[src/rtl/twos_to_adc_offset.sv]
// Two's-complement to offset-binary converter with one registered stage and valid qualifier.
// The mapping only inverts the sign bit of the active field, so it is its own inverse.
module twos_to_adc_offset #(
  parameter int PORT_WIDTH = 14,
  parameter int WIRE_WIDTH = 14
) (
  input  logic                  clk,
  input  logic                  rst_n,
  input  logic                  en,
  input  logic                  in_valid,
  input  logic [PORT_WIDTH-1:0] data_in,
  output logic [PORT_WIDTH-1:0] data_out,
  output logic                  out_valid
);

  logic [PORT_WIDTH-1:0] w_conv;
  logic [PORT_WIDTH-1:0] r_data;
  logic                  r_valid;

  always_comb begin
    w_conv                   = '0;
    w_conv[WIRE_WIDTH-2:0]   = data_in[WIRE_WIDTH-2:0];
    w_conv[WIRE_WIDTH-1]     = ~data_in[WIRE_WIDTH-1];
  end

  // Bits above the active field are deliberately ignored.
  generate
    if (WIRE_WIDTH < PORT_WIDTH) begin : g_upper
      logic w_unused_upper;
      assign w_unused_upper = ^data_in[PORT_WIDTH-1:WIRE_WIDTH];
    end
  endgenerate

  always_ff @(posedge clk or negedge rst_n) begin
    if (!rst_n) begin
      r_data  <= '0;
      r_valid <= 1'b0;
    end else if (en) begin
      r_data  <= w_conv;
      r_valid <= in_valid;
    end
  end

  assign data_out  = r_data;
  assign out_valid = r_valid;

endmodule

[config.mk]
export PLATFORM = asap7
export DESIGN_NAME = twos_to_adc_offset
export DESIGN_NICKNAME = d
export VERILOG_FILES = /design/src/rtl/twos_to_adc_offset.sv
export SDC_FILE = /design/constraint.sdc
export NUM_CORES = 1
export LEC_CHECK = 0
export BUFFER_PORTS_ARGS = -buffer_cell BUFx2_ASAP7_75t_R
export CAP_MARGIN = 20
export CORE_MARGIN = 1
export CORE_UTILIZATION = 45
export CORNER = BC
export DETAILED_ROUTE_END_ITERATION = 12
export PLACE_DENSITY = 0.76
export REMOVE_ABC_BUFFERS = 1
export SLEW_MARGIN = 20
export SYNTH_ARGS = -nofsm -noshare
export SYNTH_HDL_FRONTEND = slang
export SYNTH_SLANG_ARGS = --single-unit
[constraint.sdc]
# times in ps, capacitances in fF
create_clock -name clk -period 130 [get_ports clk]
set_clock_uncertainty 15 [all_clocks]
set_input_delay 6.5 -clock clk [delete_from_list [all_inputs] [get_ports clk]]
set_output_delay 6.5 -clock clk [all_outputs]
set_load 2 [all_outputs]
==> results of run 1 <==
[repair_timing]
| item | in CTS | in global routing |
|---|---|---|
| hold endpoints to repair | 30 | 0 |
| endpoints found under the setup margin | 0 | 3 |
| hold buffers | 50 | 0 |
| setup buffers | 0 | 3 |
[metal layers]
metal,up-vias,GRT usage [%],wire (µm)
M7,-,0,0
M2,456,12.5,72
M5,0,2.61,11
M6,0,0,0
M1,374,-,-
M4,14,4.02,30
M3,57,14.4,112
[power by group through the flow]
stage / combinational [W] / sequential [W] / clock (W)
3_3_place_gp: 0.0000852 / 0.000170 / 0
3_5_place_dp: 0.0000862 / 0.000170 / 0
6_report: 0.000133 / 0.000166 / 0.0000944
5_1_grt: 0.000138 / 0.000167 / 0.000102
4_1_cts: 0.000126 / 0.000167 / 0.0000949
2_1_floorplan: 0.0000438 / 0.000169 / 0
[kinds of logic after synthesis]
family / Yosys count / share of synthesized area (%)
other: 1 / 0.458
buffers and inverters: 18 / 10.8
and+or+nand+nor: 15 / 13.7
DFF: 15 / 59.5
AOI/OAI and AO/OA: 15 / 15.4
[cell type report]
class                      count  area [µm²]
fill                          85        2.20
sequential                    15        5.69
timing repair buffer          86        6.39
multi-input combinational     30        2.78
tie                           15       0.656
tap                           32       0.933
clock buffer                   4       0.292
inverter                      15       0.656
[stage by stage]
step                setup WS, ps  power [W]  utilization [%]  cells  hold WS [ps]
global route               0.236   0.000407             88.8    197          4.45
CTS                         4.86   0.000387             87.4    194          5.87
global placement            30.8   0.000255             67.3    140         -3.23
floorplan                   34.0   0.000213                -     75         -25.4
finish                      3.95   0.000393             88.8    197          6.10
detailed placement          29.7   0.000256             67.3    140         -3.17
[sequential cells by signal (all words and copies together) (netlist names)]
signal,count
out_valid,1
data_out,14
[synth_stat cells]
library cell   n  area [µm²]
AO21x2        10        1.02
INVx1         15       0.656
TIEHIx1        1      0.0437
DFFASRHQNx1   15        5.69
NAND2x1        1      0.0875
OA21x2         1       0.102
BUFx3          1      0.0875
BUFx6f         2       0.292
NOR2x1        14        1.22
AO21x1         4       0.350
[worst paths after layout]
| kind | start | end | slack, ps |
|---|---|---|---|
| worst max-delay path | data_out[3]$_DFFE_PN0P_ | data_out[3] | 4 |
| worst min register to register | data_out[13]$_DFFE_PN0P_ | data_out[13]$_DFFE_PN0P_ | 48 |
| max in group asynchronous | rst_n | data_out[11]$_DFFE_PN0P_ | 80 |
| min in group asynchronous | rst_n | data_out[8]$_DFFE_PN0P_ | 9 |
| worst min-delay path | data_in[9] | data_out[9]$_DFFE_PN0P_ | 6 |
| worst max register to register | data_out[2]$_DFFE_PN0P_ | data_out[2]$_DFFE_PN0P_ | 6 |
[critical path: cells and delay by family (launching register included)]
kind / cells / cell delay (ps)
DFF: 1 / 48
buffers and inverters: 2 / 24
==> impl_metrics.prom, run 1 <==
# TYPE chip_impl_metric gauge
chip_impl_info{name="tritoncts",value="done"} 1
chip_impl_metric{name="timing.final.crit_period",unit="ps"} 126
chip_impl_info{name="critical_path.startpoint_type",value="register"} 1
chip_impl_metric{name="numCtsBuffers",unit=""} 3
chip_impl_metric{name="syn-mean-instance-area",unit="µm²"} 0.149
chip_impl_metric{name="wl",unit="µm"} 227
chip_impl_info{name="mostFrequentLayoutCell",value="BUFx2"} 1
chip_impl_metric{name="groute.usage.overall",unit="%"} 6.83
chip_impl_metric{name="p_int",unit="W"} 0.000274
chip_impl_metric{name="critical_path_required",unit="ps"} 109
chip_impl_metric{name="hold-path-cell-count",unit=""} 5
chip_impl_metric{name="pin_count_of_the_biggest_net_entering_global_routing",unit=""} 31
chip_impl_metric{name="timing.critical_path.arrival",unit="ps"} 105
chip_impl_metric{name="grt_pass1_vias",unit=""} 901
chip_impl_metric{name="cts_htree_levels",unit=""} 1
chip_impl_metric{name="antenna_cells",unit=""} 0
chip_impl_metric{name="die-area",unit="µm²"} 43.6
chip_impl_metric{name="areaGrowthSynthToFinish",unit="%"} 82.1
chip_impl_metric{name="ys_seq_elements",unit=""} 15
chip_impl_metric{name="place.gp.congestion",unit=""} 0.526
chip_impl_metric{name="grt_first_pass_wirelength",unit="µm"} 372
chip_impl_metric{name="drt_iter0_drc",unit=""} 21
chip_impl_metric{name="syn-instance-count",unit=""} 64
chip_impl_metric{name="pleak",unit="nW"} 7.62
chip_impl_info{name="end_kind",value="output port"} 1
chip_impl_metric{name="setup_total_negative_slack",unit="ps"} 0
chip_impl_metric{name="ios",unit=""} 33
chip_impl_metric{name="clock_latency",unit="ps"} 31
chip_impl_metric{name="drtPass1Iterations",unit=""} 4
chip_impl_metric{name="cell_area_after_placement",unit="µm²"} 13.2
chip_impl_metric{name="cp_slowest_stage_delay",unit="ps"} 48
chip_impl_metric{name="pwr-share-clk",unit="%"} 24.0
chip_impl_metric{name="grt.overflow.total",unit=""} 0
chip_impl_metric{name="power.share.sequential",unit="%"} 42.3
chip_impl_metric{name="fp.coreArea",unit="µm²"} 19.6
chip_impl_metric{name="netSwitchingFraction",unit="%"} 30.3
chip_impl_metric{name="cts.sinks",unit=""} 15
chip_impl_info{name="timing.critical_path.cells",value="INVx1 > BUFx2"} 1
chip_impl_metric{name="ctsResizeCount",unit=""} 0
chip_impl_metric{name="post_route_design_area",unit="µm²"} 17.4
chip_impl_metric{name="fmaxAchievable",unit="GHz"} 7.93
chip_impl_metric{name="initial_cell_density_of_the_core",unit="%"} 48.7
chip_impl_metric{name="antenna_violating_nets_left",unit=""} 0
chip_impl_metric{name="reg2reg_depth",unit=""} 4
chip_impl_metric{name="viasPerCell",unit=""} 4.57
chip_impl_metric{name="max_slew.worst_pin.slew",unit="ps"} 47.8
chip_impl_metric{name="total_number_of_placement_rows",unit=""} 16
chip_impl_metric{name="power.combinational.fraction",unit="%"} 33.7
chip_impl_info{name="final_cell_mix",value="BUFx2, INVx1, DFFASRHQNx1, TIEHIx1, NOR2x1"} 1
chip_impl_metric{name="syn-cell-area",unit="µm²"} 9.55
chip_impl_metric{name="post-route-period-util",unit="%"} 97.0
chip_impl_metric{name="maxCapViolCount",unit=""} 0
chip_impl_info{name="worstSetupPathType",value="register to output port"} 1
chip_impl_metric{name="wl_per_cell",unit="µm"} 1.15
chip_impl_metric{name="critical_path_peak_fanout",unit=""} 2
chip_impl_metric{name="chipWidth",unit="µm"} 6.61
chip_impl_metric{name="die-height",unit="µm"} 6.61
chip_impl_metric{name="timing.final.setup_violations",unit=""} 0
chip_impl_metric{name="slew-limit-headroom",unit="%"} 85.1
chip_impl_metric{name="synth.yosys.seq_area_share",unit="%"} 59.5
chip_impl_info{name="hp-class",value="input port to register"} 1
chip_impl_info{name="critical_path.slowest_cell",value="DFFASRHQNx1"} 1
chip_impl_metric{name="nets",unit=""} 184
chip_impl_info{name="rsz0062_at_grt",value="no"} 1
chip_impl_metric{name="final-max-slew-violation-count",unit=""} 0
chip_impl_metric{name="dr_total_vias",unit=""} 901
chip_impl_metric{name="yosys_warnings",unit=""} 1
chip_impl_metric{name="numPortBuffers",unit=""} 32
chip_impl_info{name="cts_root_buffer",value="BUFx2"} 1
chip_impl_metric{name="drc",unit=""} 0
chip_impl_metric{name="cts.reportedPaths.clkPinSlew",unit="ps"} 19
chip_impl_metric{name="final_layout_size_suffix_gt1_share",unit="%"} 61.2
chip_impl_metric{name="yosysUniqueCellTypes",unit=""} 10
chip_impl_metric{name="hpwlAfterDp",unit="µm"} 129
chip_impl_metric{name="power_density_over_cell_area",unit="nW/µm²"} 22600
chip_impl_metric{name="timing.final.hold_violations",unit=""} 0
chip_impl_info{name="run_status",value="finished clean"} 1
chip_impl_metric{name="total_switching_power",unit="W"} 0.000119
chip_impl_metric{name="max-vdd-ir-drop",unit="mV"} 8.05
chip_impl_metric{name="clockBufferDepth",unit=""} 2
No activity file was read; power rests on OpenSTA's default activity.
==> inputs of run 2 (changes only) <==
- CORE_UTILIZATION: 45 -> 30
- PLACE_DENSITY: 0.76 -> not set
- PLACE_DENSITY_LB_ADDON: not set -> 0.1
- TNS_END_PERCENT: not set -> 1
==> run 2 against run 1 <==
- via count fell by 2.9%
- sequential power barely moved
- clock-buffer cell count stayed put
- die area rose by 34%
- fmax rose by 0.76%
- cell area grew 0.67%
- clock power increased by 0.5%
- cell count is 3.0% higher
- non-clock buffer count shrank 2
- routed wire length decreased by 11%
- combinational power down 5%
- largest power group unchanged
- highest routed layer unchanged
==> impl_metrics.prom, run 2 (synthesis gave the netlist of run 1 again) <==
# TYPE chip_impl_metric gauge
chip_impl_metric{name="post-route-period-util",unit="%"} 96.2
chip_impl_metric{name="grt_pass1_vias",unit=""} 956
chip_impl_metric{name="initial_cell_density_of_the_core",unit="%"} 31.5
chip_impl_metric{name="ios",unit=""} 33
chip_impl_metric{name="total_number_of_placement_rows",unit=""} 20
chip_impl_metric{name="place.gp.congestion",unit=""} 0.480
chip_impl_metric{name="clock_latency",unit="ps"} 31
chip_impl_metric{name="numPortBuffers",unit=""} 32
chip_impl_metric{name="power_density_over_cell_area",unit="nW/µm²"} 22200
chip_impl_metric{name="maxCapViolCount",unit=""} 0
chip_impl_info{name="tritoncts",value="done"} 1
chip_impl_metric{name="n_fill_cell",unit=""} 203
chip_impl_metric{name="cts_htree_levels",unit=""} 1
chip_impl_metric{name="cts.sinks",unit=""} 15
chip_impl_info{name="mostFrequentLayoutCell",value="BUFx2"} 1
chip_impl_metric{name="drtPass1Iterations",unit=""} 2
chip_impl_info{name="final_cell_mix",value="BUFx2, INVx1, DFFASRHQNx1, TIEHIx1, NOR2x1"} 1
chip_impl_metric{name="timing.final.ws_setup",unit="ps"} 4.89
chip_impl_metric{name="chipWidth",unit="µm"} 7.64
chip_impl_metric{name="dr_total_vias",unit=""} 875
chip_impl_metric{name="hpwlAfterDp",unit="µm"} 143
chip_impl_metric{name="final_layout_size_suffix_gt1_share",unit="%"} 60.7
chip_impl_metric{name="fmaxAchievable",unit="GHz"} 7.99
chip_impl_metric{name="cell_area_after_placement",unit="µm²"} 13.6
chip_impl_metric{name="timing.final.crit_period",unit="ps"} 125
chip_impl_metric{name="final_cell_count_no_fill",unit=""} 203
chip_impl_metric{name="place_ws",unit="ps"} 22.1
chip_impl_metric{name="wl_per_cell",unit="µm"} 0.995
chip_impl_metric{name="antenna_cells",unit=""} 0
chip_impl_metric{name="critical_path_required",unit="ps"} 109
chip_impl_info{name="critical_path.startpoint_type",value="register"} 1
chip_impl_info{name="cts_root_buffer",value="BUFx2"} 1
chip_impl_metric{name="antenna_violating_nets_left",unit=""} 0
chip_impl_metric{name="fp.coreArea",unit="µm²"} 30.3
chip_impl_info{name="rsz0062_at_grt",value="no"} 1
chip_impl_metric{name="critical_path_peak_fanout",unit=""} 2
chip_impl_metric{name="wl",unit="µm"} 202
chip_impl_metric{name="grt_first_pass_wirelength",unit="µm"} 360
chip_impl_metric{name="groute.usage.overall",unit="%"} 4.76
chip_impl_metric{name="areaGrowthSynthToFinish",unit="%"} 83.4
chip_impl_metric{name="timing.final.setup_violations",unit=""} 0
chip_impl_metric{name="slew-limit-headroom",unit="%"} 84.8
chip_impl_info{name="end_kind",value="output port"} 1
chip_impl_info{name="worstSetupPathType",value="register to output port"} 1
chip_impl_metric{name="max_slew.worst_pin.slew",unit="ps"} 48.7
chip_impl_metric{name="final-max-slew-violation-count",unit=""} 0
chip_impl_metric{name="cts.reportedPaths.clkPinSlew",unit="ps"} 19
chip_impl_metric{name="timing.critical_path.arrival",unit="ps"} 104
chip_impl_metric{name="setup_total_negative_slack",unit="ps"} 0
chip_impl_metric{name="drt_iter0_drc",unit=""} 1
chip_impl_metric{name="viasPerCell",unit=""} 4.31
chip_impl_metric{name="wl_m3",unit="µm"} 92
chip_impl_metric{name="die-area",unit="µm²"} 58.4
chip_impl_metric{name="route.layer.m2.wl",unit="µm"} 78
chip_impl_metric{name="timing.final.hold_violations",unit=""} 0
chip_impl_metric{name="grt.overflow.total",unit=""} 0
chip_impl_info{name="hp-class",value="input port to register"} 1
chip_impl_metric{name="ctsResizeCount",unit=""} 0
chip_impl_metric{name="drc",unit=""} 0
chip_impl_metric{name="dr_wl_m4",unit="µm"} 17
chip_impl_metric{name="flip_flop_count_of_the_largest_register_all_copies_and_words_added",unit=""} 14
chip_impl_metric{name="pleak",unit="nW"} 7.52
chip_impl_metric{name="nets",unit=""} 182
chip_impl_metric{name="placed_cells",unit=""} 149
chip_impl_metric{name="die-height",unit="µm"} 7.64
chip_impl_metric{name="max-vdd-ir-drop",unit="mV"} 9.87
chip_impl_metric{name="post_route_design_area",unit="µm²"} 17.5
chip_impl_metric{name="numCtsBuffers",unit=""} 3
chip_impl_info{name="run_status",value="finished clean"} 1
chip_impl_metric{name="cts_post_setup_buffers_inserted",unit=""} 0
chip_impl_metric{name="clockBufferDepth",unit=""} 2
chip_impl_metric{name="pin_count_of_the_biggest_net_entering_global_routing",unit=""} 16
==> run 2: worst max-delay path, stage by stage (launching register included) <==
cell and delay (ps):
DFFASRHQNx1 48, INVx1 9, BUFx2 16
==> run 2: per-layer routing <==
| layer | share of wire (%) | vias to the layer above | track usage, % |
|---|---|---|---|
| M7 | 0 | - | 0 |
| M6 | 0 | 0 | 0 |
| M5 | 7.4 | 0 | 2.89 |
| M4 | 8.4 | 23 | 2.19 |
| M3 | 46 | 38 | 9.28 |
| M2 | 39 | 444 | 9.21 |
| M1 | - | 370 | - |
==> run 2: worst paths after layout <==
| path | start | end | slack [ps] | cells after the start |
|---|---|---|---|---|
| max | data_out[0]$_DFFE_PN0P_ | data_out[0] | 5 | 2 |
| min | data_in[9] | data_out[9]$_DFFE_PN0P_ | 6 | 5 |
| max reg2reg | data_out[12]$_DFFE_PN0P_ | data_out[12]$_DFFE_PN0P_ | 21 | 3 |
| min reg2reg | data_out[13]$_DFFE_PN0P_ | data_out[13]$_DFFE_PN0P_ | 35 | 2 |
| max in group asynchronous | rst_n | data_out[9]$_DFFE_PN0P_ | 79 | 5 |
| min in group asynchronous | rst_n | data_out[5]$_DFFE_PN0P_ | 8 | 5 |
==> run 2: repair_timing <==
item                       CTS  global route
hold buffers                50             0
setup endpoints to repair    0             0
hold endpoints to repair    30             0
==> run 2: cell type report <==
type | instances | area (µm²) | share of cell area [%]
clock buffers | 4 | 0.292 | 1.67
flip-flops and latches | 15 | 5.69 | 32.5
well taps | 40 | 1.17 | 6.66
multi-input cells | 30 | 2.78 | 15.9
inverters | 15 | 0.656 | 3.75
repair buffers | 84 | 6.27 | 35.8
tie cells | 15 | 0.656 | 3.75
==> run 2: stage by stage <==
step | hold slack [ps] | power [W] | utilization [%]
floorplan | -25.4 | 0.000213 | -
global placement | -2.60 | 0.000258 | 44.8
detailed placement | -2.76 | 0.000258 | 44.8
CTS | 4.72 | 0.000392 | 57.7
global route | 5.78 | 0.000404 | 57.7
finish | 6.20 | 0.000388 | 57.7
==> run 2: power by group <==
group	internal, W	switching (W)
clock network	0.0000410	0.0000539
logic	0.0000757	0.0000514
registers	0.000155	0.0000116
==> inputs of run 3 (changes only) <==
- clock period: 130 -> 110 ps (I/O delays scaled with it)
==> run 3 against run 2 <==
- the flow now finishes with violations (setup timing)
- register-to-register slack worse by 31 ps
- critical path depth unchanged
- worst setup slack worse by 18 ps
- non-clock buffer count up 12
- core utilization up 4.0 points
- critical path type unchanged
==> impl_metrics.prom, run 3 (synthesis gave the netlist of run 1 again) <==
# TYPE chip_impl_metric gauge
chip_impl_info{name="run_status",value="finished, violations left"} 1
chip_impl_info{name="failed_checks",value="setup timing"} 1
chip_impl_metric{name="maxCapViolCount",unit=""} 0
chip_impl_metric{name="chipWidth",unit="µm"} 7.64
chip_impl_metric{name="cts.reportedPaths.clkPinSlew",unit="ps"} 20
chip_impl_info{name="rsz0062_at_grt",value="yes"} 1
chip_impl_metric{name="wl",unit="µm"} 213
chip_impl_info{name="timing.rr.end",value="data_out[7]$_DFFE_PN0P_"} 1
chip_impl_info{name="min-delay-start",value="en"} 1
chip_impl_metric{name="setup_total_negative_slack",unit="ps"} -167
chip_impl_metric{name="final-seq-area",unit="µm²"} 5.69
chip_impl_metric{name="timing.critical_path.arrival",unit="ps"} 102
chip_impl_info{name="hold_end",value="data_out[11]$_DFFE_PN0P_"} 1
chip_impl_metric{name="max-vdd-ir-drop",unit="mV"} 12.1
chip_impl_metric{name="timing.final.setup_violations",unit=""} 17
chip_impl_metric{name="timing.final.hold_violations",unit=""} 0
chip_impl_info{name="end_kind",value="output port"} 1
chip_impl_metric{name="place_ws",unit="ps"} 13.9
chip_impl_metric{name="slew-limit-headroom",unit="%"} 84.4
chip_impl_metric{name="dr_total_vias",unit=""} 916
chip_impl_metric{name="die-area",unit="µm²"} 58.4
chip_impl_info{name="worst_r2r_startpoint",value="data_out[7]$_DFFE_PN0P_"} 1
chip_impl_metric{name="numCtsBuffers",unit=""} 3
chip_impl_info{name="tritoncts",value="done"} 1
chip_impl_metric{name="die-height",unit="µm"} 7.64
chip_impl_metric{name="reg2reg_slack",unit="ps"} -10
chip_impl_info{name="critical_path.slowest_cell",value="DFFASRHQNx1"} 1
chip_impl_info{name="timing.critical_path.cells",value="INVx1 > BUFx3"} 1
chip_impl_metric{name="final-max-slew-violation-count",unit=""} 0
chip_impl_metric{name="viasPerCell",unit=""} 4.26
chip_impl_metric{name="grt_first_pass_wirelength",unit="µm"} 380
chip_impl_metric{name="timing.final.ws_setup",unit="ps"} -12.8
chip_impl_metric{name="area_used_by_multi_input_combinational_logic",unit="µm²"} 2.78
chip_impl_metric{name="fp.coreArea",unit="µm²"} 30.3
chip_impl_info{name="critical_path.startpoint_type",value="register"} 1
chip_impl_metric{name="reg2reg_depth",unit=""} 4
chip_impl_metric{name="clockBufferDepth",unit=""} 2
chip_impl_metric{name="post-route-period-util",unit="%"} 112
chip_impl_metric{name="max_slew.worst_pin.slew",unit="ps"} 50.0
chip_impl_metric{name="drc",unit=""} 0
chip_impl_metric{name="power_density_over_cell_area",unit="nW/µm²"} 25900
chip_impl_info{name="worstSetupPathType",value="register to output port"} 1
chip_impl_metric{name="hpwlAfterDp",unit="µm"} 138
chip_impl_metric{name="critical_path_peak_fanout",unit=""} 2
chip_impl_metric{name="grt.overflow.total",unit=""} 0
chip_impl_metric{name="areaGrowthSynthToFinish",unit="%"} 96.2
chip_impl_metric{name="cts_htree_levels",unit=""} 1
chip_impl_metric{name="grt_pass1_vias",unit=""} 975
chip_impl_metric{name="total_number_of_placement_rows",unit=""} 20
chip_impl_metric{name="crit_buf_inv",unit=""} 2
chip_impl_metric{name="drt_iter0_drc",unit=""} 44
chip_impl_metric{name="drtPass1Iterations",unit=""} 2
chip_impl_info{name="hp-class",value="input port to register"} 1
chip_impl_metric{name="pleak",unit="nW"} 8.68
chip_impl_metric{name="final_layout_size_suffix_gt1_share",unit="%"} 63.4
chip_impl_metric{name="groute.usage.overall",unit="%"} 5.11
chip_impl_metric{name="hold-path-cell-count",unit=""} 4
chip_impl_metric{name="antenna_violating_nets_left",unit=""} 0
chip_impl_metric{name="n_fill_cell",unit=""} 175
chip_impl_metric{name="antenna_cells",unit=""} 0
chip_impl_info{name="cts_root_buffer",value="BUFx2"} 1
chip_impl_metric{name="clock_latency",unit="ps"} 31
chip_impl_metric{name="numPortBuffers",unit=""} 32
chip_impl_info{name="final_cell_mix",value="BUFx2, BUFx3, INVx1, DFFASRHQNx1, TIEHIx1"} 1
chip_impl_info{name="cp_top_family",value="flip-flops"} 1
chip_impl_metric{name="flip_flop_count_of_the_largest_register_all_copies_and_words_added",unit=""} 14
chip_impl_metric{name="pin_count_of_the_biggest_net_entering_global_routing",unit=""} 17
chip_impl_metric{name="ios",unit=""} 33
chip_impl_info{name="mostFrequentLayoutCell",value="BUFx2"} 1
chip_impl_metric{name="wl_per_cell",unit="µm"} 0.991
chip_impl_metric{name="timing.final.crit_period",unit="ps"} 123
chip_impl_metric{name="initial_cell_density_of_the_core",unit="%"} 31.5
chip_impl_metric{name="nets",unit=""} 194
chip_impl_metric{name="final_core_utilization",unit="%"} 61.8
chip_impl_metric{name="place.gp.congestion",unit=""} 0.483
chip_impl_metric{name="cp_slowest_stage_delay",unit="ps"} 47
chip_impl_metric{name="fmaxAchievable",unit="GHz"} 8.14
chip_impl_metric{name="critical_path_required",unit="ps"} 90
chip_impl_metric{name="cts.sinks",unit=""} 15
==> run 3: cell types whose count changed in the layout (fill, tap and decap cells not counted), sizes merged <==
| cell | change |
|---|---|
| BUF | +12 |
==> run 3: layout make-up <==
type                            instances  share of cell area [%]
Tie cell                               15                    3.50
Inverter                               15                    3.50
Multi-Input combinational cell         30                    14.9
Clock buffer                            4                    1.56
Sequential cell                        15                    30.4
Timing Repair Buffer                   96                    40.0
Tap cell                               40                    6.23
==> run 3: report_power, final <==
group          internal, W  switching, W
sequential        0.000183     0.0000112
combinational     0.000110     0.0000668
clock            0.0000485     0.0000653
==> run 3: routing by layer <==
metal	wire (µm)	GRT usage (%)	part of all wire [%]	vias up
M1	-	-	-	394
M2	77	9.50	36	462
M3	96	9.76	45	39
M4	17	2.33	8.0	21
M5	22	3.75	10	0
M6	0	0	0	0
M7	0	0	0	-
==> run 3: per-stage QoR <==
stage	std cells	hold WS, ps	cell area [µm²]	power [W]
2_1_floorplan	75	-26.4	9.78	0.000251
3_3_place_gp	149	-3.36	13.5	0.000304
3_5_place_dp	149	-3.18	13.5	0.000304
4_1_cts	213	2.78	18.5	0.000486
5_1_grt	215	3.69	18.7	0.000503
6_report	215	3.74	18.7	0.000485
==> run 3: what timing repair did <==
item                       CTS  global route
setup endpoints to repair   15            16
setup buffers                9             2
gates resized for setup     15             2
hold endpoints to repair    30             0
hold buffers                51             0
==> run 3: worst max path at each step <==
stage,slack (ps),startpoint,cells after the start,to
3_5_place_dp,14,en,4,data_out[12]$_DFFE_PN0P_
3_3_place_gp,15,en,4,data_out[12]$_DFFE_PN0P_
5_1_grt,-17,data_out[11]$_DFFE_PN0P_,2,data_out[11]
4_1_cts,-14,data_out[11]$_DFFE_PN0P_,2,data_out[11]
6_report,-13,data_out[11]$_DFFE_PN0P_,2,data_out[11]
2_1_floorplan,14,data_out[13]$_DFFE_PN0P_,2,data_out[13]$_DFFE_PN0P_
==> run 3: tightest hold or removal path, cell delays in order <==
cell and delay, ps:
BUFx2 10, BUFx2 14, BUFx6f 15, AO21x2 19
